[src/rtl/ventilador_pwm_if.sv]
// Fan power-stage bus: speed commands in, PWM drive and ramp status out.
interface ventilador_pwm_if #(
    parameter int W = 8
);
    logic         s1;
    logic         s2;
    logic         pwm;
    logic [W-1:0] duty;
    logic [1:0]   estado;
    logic         em_regime;

    // Command source / monitor side.
    modport master (
        output s1, s2,
        input  pwm, duty, estado, em_regime
    );

    // Power stage side.
    modport slave (
        input  s1, s2,
        output pwm, duty, estado, em_regime
    );
endinterface

[src/rtl/ventilador_pwm.sv]
// Fan PWM power stage: synchronises the speed commands, ramps the duty one
// LSB every RAMP_DIV clocks towards the commanded level and drives a
// registered PWM whose period is 2^W-1 clocks.
module ventilador_pwm #(
    parameter int W          = 8,
    parameter int DUTY_BAIXA = 128,
    parameter int DUTY_ALTA  = 255,
    parameter int RAMP_DIV   = 4
) (
    input  logic             clk,
    input  logic             rst_n,
    ventilador_pwm_if.slave  bus
);
    localparam int DW = $clog2(RAMP_DIV);

    // Counter tops out at 2^W-2 so that duty=2^W-1 yields a constant high.
    localparam logic [W-1:0]  CNT_MAX  = {{(W-1){1'b1}}, 1'b0};
    localparam logic [DW-1:0] DIV_LAST = DW'(RAMP_DIV - 1);
    localparam logic [W-1:0]  T_BAIXA  = W'(DUTY_BAIXA);
    localparam logic [W-1:0]  T_ALTA   = W'(DUTY_ALTA);

    typedef enum logic [1:0] {
        PARADO        = 2'd0,
        ACELERANDO    = 2'd1,
        REGIME        = 2'd2,
        DESACELERANDO = 2'd3
    } estado_t;

    logic          s1_q1, s1_q2, s2_q1, s2_q2;
    logic [W-1:0]  cnt_q, cnt_d;
    logic [DW-1:0] div_q, div_d;
    logic [W-1:0]  duty_q, duty_d;
    logic          pwm_q, pwm_d;
    estado_t       estado_q, estado_d;
    logic          em_regime_q, em_regime_d;

    logic [W-1:0]  target;
    logic          ramping;
    logic          step;

    // Two-flop synchronisers for the asynchronous speed commands.
    always_ff @(posedge clk or negedge rst_n) begin
        if (!rst_n) begin
            s1_q1 <= 1'b0;
            s1_q2 <= 1'b0;
            s2_q1 <= 1'b0;
            s2_q2 <= 1'b0;
        end else begin
            s1_q1 <= bus.s1;
            s1_q2 <= s1_q1;
            s2_q1 <= bus.s2;
            s2_q2 <= s2_q1;
        end
    end

    // Target selection, PWM counter, ramp divider and duty stepping.
    always_comb begin
        if (s2_q2)      target = T_ALTA;
        else if (s1_q2) target = T_BAIXA;
        else            target = '0;

        cnt_d = (cnt_q == CNT_MAX) ? '0 : cnt_q + W'(1);
        pwm_d = (cnt_q < duty_q);

        ramping = (estado_q == ACELERANDO) || (estado_q == DESACELERANDO);
        if (!ramping)               div_d = '0;
        else if (div_q == DIV_LAST) div_d = '0;
        else                        div_d = div_q + DW'(1);

        // Direction comes from the registered state; the target bound keeps
        // the duty from overshooting when the command changes mid-ramp.
        step   = ramping && (div_q == DIV_LAST);
        duty_d = duty_q;
        if (step && (estado_q == ACELERANDO) && (duty_q < target))
            duty_d = duty_q + W'(1);
        else if (step && (estado_q == DESACELERANDO) && (duty_q > target))
            duty_d = duty_q - W'(1);
    end

    // Ramp state transitions, judged on the registered duty against the target.
    always_comb begin
        estado_d = estado_q;
        case (estado_q)
            PARADO: begin
                if (target != '0) estado_d = ACELERANDO;
            end
            ACELERANDO: begin
                if (duty_q == target)     estado_d = REGIME;
                else if (target < duty_q) estado_d = DESACELERANDO;
            end
            REGIME: begin
                if (target > duty_q)      estado_d = ACELERANDO;
                else if (target < duty_q) estado_d = DESACELERANDO;
            end
            DESACELERANDO: begin
                if (duty_q == target)     estado_d = (target == '0) ? PARADO : REGIME;
                else if (target > duty_q) estado_d = ACELERANDO;
            end
            default: estado_d = PARADO;
        endcase
        em_regime_d = (estado_d == REGIME);
    end

    // Datapath and state registers; reset drops the duty straight to zero.
    always_ff @(posedge clk or negedge rst_n) begin
        if (!rst_n) begin
            cnt_q       <= '0;
            div_q       <= '0;
            duty_q      <= '0;
            pwm_q       <= 1'b0;
            estado_q    <= PARADO;
            em_regime_q <= 1'b0;
        end else begin
            cnt_q       <= cnt_d;
            div_q       <= div_d;
            duty_q      <= duty_d;
            pwm_q       <= pwm_d;
            estado_q    <= estado_d;
            em_regime_q <= em_regime_d;
        end
    end

    assign bus.pwm       = pwm_q;
    assign bus.duty      = duty_q;
    assign bus.estado    = estado_q;
    assign bus.em_regime = em_regime_q;
endmodule

[src/flat_wrapper.sv]
// flat-port wrapper written by rule: the top's interface ports become plain ports
module ventilador_pwm_flat 
#(
    parameter int W          = 8,
    parameter int DUTY_BAIXA = 128,
    parameter int DUTY_ALTA  = 255,
    parameter int RAMP_DIV   = 4
)
  (clk, rst_n, bus_s1, bus_s2, bus_pwm, bus_duty, bus_estado, bus_em_regime);
  ventilador_pwm_if #(.W(W)) bus_i ();
  input  logic clk;
  input  logic rst_n;
  input wire logic [$bits(bus_i.s1)-1:0] bus_s1;
  input wire logic [$bits(bus_i.s2)-1:0] bus_s2;
  output wire logic [$bits(bus_i.pwm)-1:0] bus_pwm;
  output wire logic [$bits(bus_i.duty)-1:0] bus_duty;
  output wire logic [$bits(bus_i.estado)-1:0] bus_estado;
  output wire logic [$bits(bus_i.em_regime)-1:0] bus_em_regime;
  assign bus_i.s1 = bus_s1;
  assign bus_i.s2 = bus_s2;
  assign bus_pwm = bus_i.pwm;
  assign bus_duty = bus_i.duty;
  assign bus_estado = bus_i.estado;
  assign bus_em_regime = bus_i.em_regime;
  ventilador_pwm #(.W(W), .DUTY_BAIXA(DUTY_BAIXA), .DUTY_ALTA(DUTY_ALTA), .RAMP_DIV(RAMP_DIV)) u_core (.clk(clk), .rst_n(rst_n), .bus(bus_i));
endmodule
[config.mk]
export PLATFORM = asap7
export DESIGN_NAME = ventilador_pwm_flat
export DESIGN_NICKNAME = d
export VERILOG_FILES = /design/src/rtl/ventilador_pwm_if.sv /design/src/rtl/ventilador_pwm.sv /design/src/flat_wrapper.sv
export SDC_FILE = /design/constraint.sdc
export NUM_CORES = 1
export LEC_CHECK = 0
export ABC_CLOCK_PERIOD_IN_PS = 230
export BUFFER_PORTS_ARGS = -buffer_cell BUFx4_ASAP7_75t_R
export CORE_UTILIZATION = 40
export CORNER = BC
export DETAILED_ROUTE_END_ITERATION = 10
export GPL_TIMING_DRIVEN = 0
export HOLD_SLACK_MARGIN = 2.0
export PLACE_DENSITY = 0.71
export SYNTH_ARGS = -nofsm -noshare
export SYNTH_HDL_FRONTEND = slang
export SYNTH_SLANG_ARGS = --single-unit
export TNS_END_PERCENT = 10
[constraint.sdc]
# times in ps, capacitances in fF
create_clock -name clk -period 230 [get_ports clk]
set_input_delay 11.5 -clock clk [delete_from_list [all_inputs] [get_ports clk]]
set_output_delay 11.5 -clock clk [all_outputs]
set_load 2 [all_outputs]
# After elaboration in Yosys (flattened, before gate mapping)
# Cells that the tools add are included.
# word_totals
regBits	26
inputBits	4
out_inout_bits	12
# classes
addsub	4
n_lt_le_gt_ge	5
n_eq_ne	7
muxes	15
n_reduce_logical	10
# ops
operator	n
$mux 8	5
$lt 8x8->1	3
$mux 2	9
$add 8x1->8 const B	2
$gt 8x8->1	2
$eq 2x2->1 const B	4
$eq 8x8->1	1
$eq 8x8->1 const B	1
$logic_not 8->1	1
$pmux 2 s4	1
$reduce_bool 8->1	1
$sub 8x1->8 const B	1
$logic_and 1x1->1	5
$add 2x1->2 const B	1
$eq 2x1->1 const B	1
$logic_not 2->1	1
$reduce_bool 2->1	1
$logic_or 1x1->1	1

# Longest topological paths before layout
# Gate-level depths: netlist of the first run.
# depth
ltp_word	7
depth_mapped	10
depth_no_buf	8

# Least setup slack after synthesis of the first run
# No wires, ideal clock.
# synth_timing
kind	register to register
startpoint	register u_core.duty_q[3], in the netlist u_core.bus.duty[3]
endpoint	register u_core.duty_q[6], in the netlist u_core.bus.duty[6]
arrival_time_ps	244.2
slack_ps	-29.7
stages_incl_launch_ff	10
n_path_buf	1
period_less_slack_ps	259.7
path_cell_list	DFFASRHQNx1 > OR4x1 > OAI21x1 > AO21x1 > BUFx6f > FAx1 > OR4x1 > OR3x1 > AO21x2 > XNOR2x1
# synth_via
elab_chain_cells	3
# synth_lines
element	line	rtl
start, declared	ventilador_pwm.sv:32	logic [W-1:0] duty_q, duty_d;
start signal, assigned	ventilador_pwm.sv:116	duty_q <= duty_d;
$sub 8x1->8, or another cell as far along	ventilador_pwm.sv:77	duty_d = duty_q - W'(1);
$mux 8, or another cell as far along	ventilador_pwm.sv:76	else if (step && (estado_q == DESACELERANDO) && (duty_q > target))
$mux 8 or $reduce_bool 2->1 (tied branches)	-	
# Parallel ways exist; a longest one is shown, timed or not. The select of a mux whose other input is x is not followed.
# A chain may end at the register's enable or synchronous reset.

# Worst setup path in the final report of the first run
# layout_timing
startpoint	register u_core.duty_q[0], in the netlist u_core.bus.duty[0]
endpoint	register u_core.duty_q[6], in the netlist u_core.bus.duty[6]
# The elaborated chain is that of the path after synthesis.

==> results of run 1 <==
## critical path, cell delays in order (launching register included)
cell and delay (ps):
DFFASRHQNx1 51, OR4x1 35, OAI21x1 12, AO21x2 21, FAx1 18, BUFx3 22, AND3x1 14, NAND2x1 7
AO21x2 17, XNOR2x1 16
## cell families after synthesis
group	synth area share, %
AND/OR/NAND/NOR	25.60
AO/OA/AOI/OAI	14.95
flip-flops	44.71
buffers and inverters	6.349
XOR/XNOR	6.680
adder cells (fa/ha/maj)	1.521
other	0.1984
## layout make-up
class,instances,share of cell area (%)
clock buffer,4,1.364
tie,26,3.939
sequential,26,34.14
multi-input combinational,100,37.27
timing repair buffer,45,13.99
buffer,2,0.5051
inverter,21,3.333
tap,54,5.455
## metrics by stage
| stage | cell area (sq um) | power [mW] | utilization (%) |
|---|---|---|---|
| after floorplan | 23.14 | 0.5111 | - |
| after global placement | 26.24 | 0.5847 | 49.02 |
| after detailed placement | 26.24 | 0.5884 | 49.02 |
| after CTS | 28.01 | 0.7155 | 52.31 |
| after global routing | 28.87 | 0.7596 | 53.92 |
| final | 28.87 | 0.7327 | 53.92 |
## path summary, 6_finish.rpt
| kind | slack, ps | cells past startpoint | to | from |
|---|---|---|---|---|
| worst max-delay path | 4 | 9 | u_core.bus.duty[6] | u_core.bus.duty[0] |
| worst min-delay path | 8 | 3 | u_core.bus.estado[0] | rst_n |
| worst max register to register | 4 | 9 | u_core.bus.duty[6] | u_core.bus.duty[0] |
| worst min register to register | 32 | 1 | u_core.s1_q2 | u_core.s1_q1 |
| max in group asynchronous | 199 | 3 | u_core.cnt_q[7] | rst_n |
| min in group clk | 11 | 4 | u_core.s2_q1 | bus_s2 |
## synthesized netlist by cell type (3+ instances only)
library cell and count:
OA21x2 5, OAI21x1 3, NAND2x1 15, OR2x2 4, AO21x1 6, INVx2 3, DFFASRHQNx1 26, OR4x1 7
AND2x2 8, AND3x1 11, OR3x1 7, NOR2x1 6, INVx1 18, XNOR2x2 5
## power by group through the flow
stage          Clock, mW  Combinational, mW  Sequential (mW)
3_3_place_gp           0              0.348            0.237
6_report          0.0903              0.422            0.220
2_1_floorplan          0              0.279            0.233
5_1_grt           0.0960              0.441            0.223
4_1_cts           0.0910              0.399            0.225
3_5_place_dp           0              0.350            0.238
## flip-flops by register name, summed over array words and instances, names as in the netlist
register	count
u_core.bus.duty	8
u_core.cnt_q	8
u_core.bus.estado	2
u_core.div_q	2
u_core.bus.em_regime	1
u_core.bus.pwm	1
u_core.s1_q1	1
u_core.s1_q2	1
u_core.s2_q1	1
u_core.s2_q2	1
## metal layers
| layer | routed length, um | track usage [%] |
|---|---|---|
| M2 | 174 | 13.27 |
| M5 | 7 | 1.704 |
| M6 | 0 | 0 |
| M4 | 32 | 1.910 |
| M7 | 0 | 0 |
| M3 | 179 | 10.63 |
## what timing repair did
item	in CTS	in global routing
hold buffers	8	0
endpoints found under the hold margin	28	0
gates cloned	0	0
endpoints found under the setup margin	3	3
pin swaps	4	7
gates resized for setup	0	1
setup buffers	9	13
==> flow_summary_export.csv, run 1 <==
group,metric,value,unit
global_route,grt_use_total,5.636,%
final_layout,most-common-layout-cells,"DFFASRHQNx1, TIEHIx1, BUFx3",
synthesis,netlist.top_cell.by_area,"DFFASRHQNx1",
power,p_int,461.1,uW
synthesis,yosysTopAreaCellShare,44.71,%
final_layout,fin_cells,278,
power,ir_drop,4.438,mV
critical_path,start_kind,"flop",
synthesis,async_flop_share,100.0,%
die,dieArea,88.79,sq um
timing,layout_setup_ws,4.453,ps
routing,antenna_left,0,
routing,drt-initial-drc-count,26,
synthesis,synthFlopType,"DFFASRHQNx1",
critical_path,cp-end-kind,"flop",
clock_tree,tritoncts,"done",
synthesis,seq_area_frac_synth,44.71,%
critical_path,cp.arrival,250,ps
final_layout,drive_gt1_share,40.18,%
die,die_x,9.423,um
global_route,grt_pass1_wl,652,um
routing,finalWirelength,393,um
power,swShare,37.07,%
synthesis,synth.area.top_cells,"DFFASRHQNx1, NAND2x1, AND3x1",
timing,post-route-period-util,98.06,%
clock_tree,htree_num_levels,1,
final_layout,fillCellCount,297,
final_layout,area_growth,30.95,%
routing,drc,0,
synthesis,synth_seq_cells,26,
routing,wl_per_cell,1.414,um
timing,hold_viol_final,0,
routing,vias,1607,
job,drv_cap,0,
critical_path,critPathMaxFanout,4,
die,start_util,41.18,%
synthesis,synth_cells,152,
run_status,status,"finished clean",
timing,grt_setup_unrepaired,"true",
clock_tree,cts_max_path_buffers,2,
global_route,grt_pass1_vias,1503,
timing,slew_headroom,72.01,%
critical_path,crit_required,254,ps
timing,final-setup-viol-count,0,
clock_tree,cts_buffers,3,
routing,firstDrtPassIters,3,
timing,fin_setup_tns,0,ps
final_layout,regArea,9.856,sq um
die,coreArea,53.54,sq um
clock_tree,cts.sinks,26,
timing,hold_ws,7.803,ps
critical_path,critPathKind,"flop to flop",
synthesis,yosysWarnings,1,
final_layout,finalNetCount,230,
global_route,overflow,0,
synthesis,syn_area,22.05,sq um
power,switchingPower,271.6,uW
worst_hold_path,hold_class,"input port to asynchronous set/reset pin",
routing,viasPerCell,5.781,
power,clkPwrFrac,12.3,%
power,power_density,25380,nW/um^2
synthesis,yosysUniqueCellTypes,34,
die,die_y,9.423,um
power,seqPwrFrac,30.0,%
global_route,grt_max_degree,27,
power,power_leakage,16.01,nW
timing,fmax,4.434,GHz
final_layout,multi_input_area,10.76,sq um
placed_design,io_buffer_count,15,
die,rows,27,
final_layout,n_antenna_cell,0,
timing,fin_skew,3.279,ps
placed_design,dp.cells,246,
timing,layout_min_cycle_time,225.5,ps
synthesis,synth.avg_cell_area,0.1450,sq um
placed_design,post-place-ws,-43.00,ps
timing,finalMaxSlewViolations,0,
placed_design,gp_routability_congestion,0.5145,
die,ioPinCount,16,
clock_tree,clock_latency,37,ps
timing,tightestPinTransition,89.57,ps
clock_tree,clkTransAtPathRegs,32,ps
clock_tree,root_buffer,"BUFx2",
placed_design,dp_hpwl,268.3,um
power,combPwrFrac,57.7,%
(Power assumes the default switching activity.)
==> run 2, diff against run 1 <==
--- a/config.mk
+++ b/config.mk
@@ -7,12 +7,14 @@
 export LEC_CHECK = 0
 export ABC_CLOCK_PERIOD_IN_PS = 230
 export BUFFER_PORTS_ARGS = -buffer_cell BUFx4_ASAP7_75t_R
+export CORE_ASPECT_RATIO = 0.75
 export CORE_UTILIZATION = 40
 export CORNER = BC
 export DETAILED_ROUTE_END_ITERATION = 10
 export GPL_TIMING_DRIVEN = 0
 export HOLD_SLACK_MARGIN = 2.0
 export PLACE_DENSITY = 0.71
+export SKIP_LAST_GASP = 1
 export SYNTH_ARGS = -nofsm -noshare
 export SYNTH_HDL_FRONTEND = slang
 export SYNTH_SLANG_ARGS = --single-unit
==> run 2 against run 1 <==
The flow now finishes with violations (negative setup slack); register-to-register slack lost 5 ps; sequential power hardly changed; via count fell by 0.50%; highest routed layer unchanged; critical endpoint unchanged; power decreased by 2.5%; global-route usage is 0.078 points higher; hold slack got worse by 1.0 ps; largest cell class unchanged.
==> flow_summary_export.csv, run 2 (synthesis gave the netlist of run 1 again) <==
group,metric,value,unit
run_status,status,"finished with violations",
run_status,violations,"negative setup slack",
global_route,overflow,0,
routing,vias,1599,
critical_path,cp.arrival,255,ps
clock_tree,cts.sinks,26,
placed_design,io_buffer_count,15,
die,rows,23,
final_layout,area_growth,26.79,%
die,dieArea,89.11,sq um
critical_path,start_kind,"flop",
critical_path,r2r_slack,-0.3,ps
routing,viasPerCell,6.103,
clock_tree,cts_buffers,3,
final_layout,final_cell_area,27.95,sq um
clock_tree,cts_max_path_buffers,2,
timing,grt_setup_unrepaired,"true",
global_route,grt_pass1_wl,640,um
clock_tree,clock_latency,38,ps
routing,antenna_left,0,
die,start_util,41.61,%
die,coreArea,52.98,sq um
clock_tree,htree_num_levels,1,
timing,hold_viol_final,0,
power,ir_drop,8.026,mV
critical_path,reg2reg_depth,9,
global_route,grt_pass1_vias,1388,
timing,slew_headroom,72.60,%
timing,fin_skew,3.498,ps
global_route,grt_max_degree,27,
global_route,grt_use_total,5.714,%
final_layout,drive_gt1_share,38.43,%
timing,fmax,4.341,GHz
timing,finalMaxSlewViolations,0,
power,power_leakage,15.30,nW
placed_design,post-place-ws,-42.58,ps
routing,drc,0,
timing,tightestPinTransition,87.67,ps
power,power.total,714.3,uW
final_layout,finalNetCount,222,
placed_design,gp_routability_congestion,0.5343,
clock_tree,tritoncts,"done",
critical_path,critPathKind,"flop to flop",
routing,firstDrtPassIters,3,
routing,wl_per_cell,1.504,um
routing,finalWirelength,394,um
critical_path,reg2reg_from,"u_core.bus.duty[0]",
die,ioPinCount,16,
job,drv_cap,0,
timing,final-setup-viol-count,1,
worst_hold_path,hold_class,"input port to asynchronous set/reset pin",
die,die_y,8.429,um
final_layout,most-common-layout-cells,"DFFASRHQNx1, TIEHIx1, INVx1",
power,power_density,25560,nW/um^2
final_layout,fillCellCount,297,
critical_path,critPathMaxFanout,4,
placed_design,dpl-instance-area,26.01,sq um
final_layout,n_antenna_cell,0,
die,die_x,10.57,um
clock_tree,root_buffer,"BUFx2",
placed_design,dp_hpwl,268.1,um
critical_path,cp-end-kind,"flop",
timing,layout_min_cycle_time,230.3,ps
critical_path,r2r-end,"u_core.bus.duty[6]",
clock_tree,clkTransAtPathRegs,33,ps
critical_path,crit_required,255,ps
timing,post-route-period-util,100.1,%
routing,drt-initial-drc-count,33,
timing,layout_setup_ws,-0.3390,ps
## run 2: worst max-delay path by stage
| stage | startpoint | endpoint | slack (ps) | cells after the start |
|---|---|---|---|---|
| floorplan | u_core.bus.duty[2] | u_core.bus.duty[6] | -28 | 10 |
| global route | u_core.bus.duty[0] | u_core.bus.duty[6] | -6 | 9 |
| detailed placement | u_core.bus.duty[3] | u_core.bus.duty[6] | -43 | 9 |
| global placement | u_core.bus.duty[3] | u_core.bus.duty[6] | -41 | 9 |
| CTS | u_core.bus.duty[2] | u_core.bus.duty[6] | -7 | 11 |
| finish | u_core.bus.duty[0] | u_core.bus.duty[6] | -0.3 | 9 |
## run 2: repair_timing
action	4_1_cts	5_1_grt
resized for setup	0	2
pin swaps	3	6
hold buffers	8	0
setup buffers	9	5
endpoints found under the setup margin	4	3
hold endpoints to repair	28	0
## run 2: where the power goes
part	switching [mW]	internal, mW
clock	0.0527	0.0376
combinational	0.186	0.217
sequential	0.0314	0.190
total	0.270	0.444
## run 2: metal layers
layer,up-vias,GRT usage (%),wire length (um)
M4,8,1.826,37
M5,0,1.637,10
M3,83,10.33,177
M7,-,0,0
M1,614,-,-
M6,0,0,0
M2,894,14.24,168
## run 2: layout make-up
class,count,area [sq um],share of cell area (%)
multi-input combinational,100,10.76,38.50
clock buffer,4,0.3937,1.408
sequential,26,9.856,35.26
tap,46,1.341,4.799
buffer,2,0.1458,0.5216
timing repair buffer,37,3.339,11.95
inverter,21,0.9769,3.495
tie,26,1.137,4.069
## run 2: metrics by stage
| step | TNS [ps] | util [%] | instances | hold WS [ps] |
|---|---|---|---|---|
| after floorplan | -33.03 | - | 177 | -5.404 |
| after global placement | -61.82 | 49.09 | 238 | 17.76 |
| after detailed placement | -65.80 | 49.09 | 238 | 17.78 |
| after CTS | -13.52 | 52.42 | 259 | 9.068 |
| after global routing | -8.658 | 52.75 | 262 | 8.435 |
| final | -0.3390 | 52.75 | 262 | 6.780 |
## run 2: critical path, cell delays in order (launching register included)
cell         delay [ps]
DFFASRHQNx1          54
OR4x1                35
OAI21x1              11
AO21x2               21
FAx1                 18
BUFx3                22
AND3x1               14
NAND2x1               7
AO21x2               18
XNOR2x1              15
==> run 3, diff against run 2 <==
--- a/config.mk
+++ b/config.mk
@@ -5,7 +5,7 @@
 export SDC_FILE = /design/constraint.sdc
 export NUM_CORES = 1
 export LEC_CHECK = 0
-export ABC_CLOCK_PERIOD_IN_PS = 230
+export ABC_CLOCK_PERIOD_IN_PS = 229
 export BUFFER_PORTS_ARGS = -buffer_cell BUFx4_ASAP7_75t_R
 export CORE_ASPECT_RATIO = 0.75
 export CORE_UTILIZATION = 40
@@ -13,7 +13,7 @@
 export DETAILED_ROUTE_END_ITERATION = 10
 export GPL_TIMING_DRIVEN = 0
 export HOLD_SLACK_MARGIN = 2.0
-export PLACE_DENSITY = 0.71
+export PLACE_DENSITY = 0.68
 export SKIP_LAST_GASP = 1
 export SYNTH_ARGS = -nofsm -noshare
 export SYNTH_HDL_FRONTEND = slang
==> constraint.sdc (replaced) <==
# times in ps, capacitances in fF
create_clock -name clk -period 229 [get_ports clk]
set_input_delay 11.45 -clock clk [delete_from_list [all_inputs] [get_ports clk]]
set_output_delay 11.45 -clock clk [all_outputs]
set_load 2 [all_outputs]
==> run 3 against run 2 <==
The run still ends with negative setup slack unresolved; power fell by 2.6%; sequential share of layout area increased by 0.30 points; final cell count decreased by 1.1%; hold slack better by 4.5 ps; global-route usage shrank 0.12 points; non-clock buffer count shrank 2; combinational power barely moved; register-to-register slack got worse by 3 ps; via count is 3.5% lower; clock power down 24%; count of clock-buffer cells in the layout decreased by 1.
==> flow_summary_export.csv, run 3 (synthesis gave the netlist of run 1 again) <==
group,metric,value,unit
critical_path,reg2reg_from,"u_core.bus.duty[0]",
global_route,grt_pass1_vias,1390,
routing,drc,0,
power,ir_drop,7.300,mV
routing,antenna_left,0,
final_layout,n_antenna_cell,0,
critical_path,cp.arrival,256,ps
clock_tree,clock_latency,37,ps
worst_hold_path,min_to,"u_core.s1_q1",
timing,fmax,4.300,GHz
clock_tree,root_buffer,"BUFx2",
placed_design,io_buffer_count,15,
routing,drt-initial-drc-count,21,
run_status,status,"finished with violations",
final_layout,fin_cells,259,
global_route,grt_use_total,5.591,%
critical_path,r2r-end,"u_core.bus.duty[6]",
critical_path,critPathKind,"flop to flop",
critical_path,cp-end-kind,"flop",
clock_tree,cts_max_path_buffers,2,
timing,fin_skew,2.893,ps
routing,viasPerCell,5.958,
die,coreArea,52.98,sq um
final_layout,finalNetCount,220,
global_route,grt_max_degree,27,
routing,wl_per_cell,1.463,um
die,die_x,10.57,um
critical_path,r2r_slack,-4,ps
die,start_util,41.61,%
placed_design,gp_routability_congestion,0.5310,
clock_tree,clkTransAtPathRegs,30,ps
clock_tree,cts.sinks,26,
critical_path,crit_required,253,ps
worst_hold_path,hold_class,"input port to flop",
final_layout,drive_gt1_share,37.56,%
die,rows,23,
clock_tree,tritoncts,"done",
timing,tightestPinTransition,85.27,ps
routing,firstDrtPassIters,4,
critical_path,critPathMaxFanout,4,
timing,grt_setup_unrepaired,"true",
critical_path,start_kind,"flop",
routing,vias,1543,
power,power_leakage,15.12,nW
timing,finalMaxSlewViolations,0,
run_status,violations,"negative setup slack",
worst_hold_path,min_path_cells,4,
placed_design,dp_hpwl,268.3,um
job,drv_cap,0,
global_route,overflow,0,
placed_design,dp.cells,238,
power,power_density,25110,nW/um^2
clock_tree,cts_buffers,3,
routing,finalWirelength,379,um
final_layout,regArea,9.856,sq um
timing,post-route-period-util,101.6,%
timing,layout_setup_ws,-3.551,ps
timing,hold_viol_final,0,
timing,layout_min_cycle_time,232.6,ps
final_layout,most-common-layout-cells,"DFFASRHQNx1, TIEHIx1, INVx1",
die,die_y,8.429,um
die,dieArea,89.11,sq um
final_layout,utilization,52.31,%
clock_tree,htree_num_levels,1,
die,ioPinCount,16,
final_layout,fillCellCount,309,
final_layout,area_growth,25.73,%
worst_hold_path,min-delay-start,"bus_s1",
timing,final-setup-viol-count,1,
timing,slew_headroom,73.35,%
global_route,grt_pass1_wl,628,um
final_layout,multi_input_area,10.76,sq um
critical_path,reg2reg_depth,8,
## run 3: changes by cell type in the layout (fill, tap and decap cells not counted)
| cell | delta |
|---|---|
| BUFx3 | -4 |
| BUFx6f | +2 |
| BUFx8 | -1 |
## run 3: per-layer routing
layer | part of all wire, % | global-route usage, % | wire, um | vias to the layer above
M5 | 2.4 | 1.389 | 9 | 0
M6 | 0 | 0 | 0 | 0
M2 | 47 | 14.07 | 177 | 857
M4 | 8.4 | 2.192 | 32 | 10
M7 | 0 | 0 | 0 | -
M3 | 42 | 9.813 | 160 | 68
M1 | - | - | - | 608
## run 3: cell type report
cell class              instances  area share [%]
plain buffers                   2          0.5260
clock buffers                   3          0.7891
inverters                      21           3.524
multi-input cells             100           38.82
flip-flops and latches         26           35.56
well taps                      46           4.840
tie cells                      26           4.103
repair buffers                 35           11.84
## run 3: report_power, final
part           internal [mW]  leakage, nW  switching, mW
Clock                 0.0181        0.130         0.0502
Sequential             0.190         2.98         0.0318
Combinational          0.221         12.0          0.185
## run 3: through the flow
| stage | hold slack [ps] | total power, mW | setup TNS, ps | instance area, sq um | setup WS (ps) |
|---|---|---|---|---|---|
| after floorplan | -5.454 | 0.5134 | -35.03 | 23.14 | -28.81 |
| after global placement | 17.68 | 0.5881 | -66.22 | 26.01 | -42.64 |
| after detailed placement | 17.73 | 0.5897 | -68.46 | 26.01 | -43.36 |
| after CTS | 10.19 | 0.6983 | -20.52 | 27.48 | -13.38 |
| after global routing | 9.918 | 0.7230 | -15.91 | 27.72 | -10.88 |
| final | 11.33 | 0.6959 | -3.551 | 27.72 | -3.551 |
## run 3: repair_timing
item,CTS,global route
endpoints found under the hold margin,28,0
endpoints found under the setup margin,4,3
pin swaps,4,7
setup buffers,7,5
resized for setup,0,2
hold buffers,8,0
## run 3: worst max path at each step
stage / startpoint / end / slack (ps) / cells after the start
detailed placement: u_core.bus.duty[3] / u_core.bus.duty[6] / -43 / 9
floorplan: u_core.bus.duty[2] / u_core.bus.duty[6] / -29 / 10
global placement: u_core.bus.duty[3] / u_core.bus.duty[6] / -43 / 9
global route: u_core.bus.duty[0] / u_core.bus.duty[6] / -11 / 8
CTS: u_core.bus.duty[2] / u_core.bus.duty[6] / -13 / 10
finish: u_core.bus.duty[0] / u_core.bus.duty[6] / -4 / 8
## run 3: worst max-delay path, cell delays in order, from the launching register on
cell	delay, ps
DFFASRHQNx1	54
OR4x1	35
OAI21x1	12
AO21x2	21
FAx1	20
OR4x1	30
OR3x1	19
AO21x2	19
XNOR2x1	9
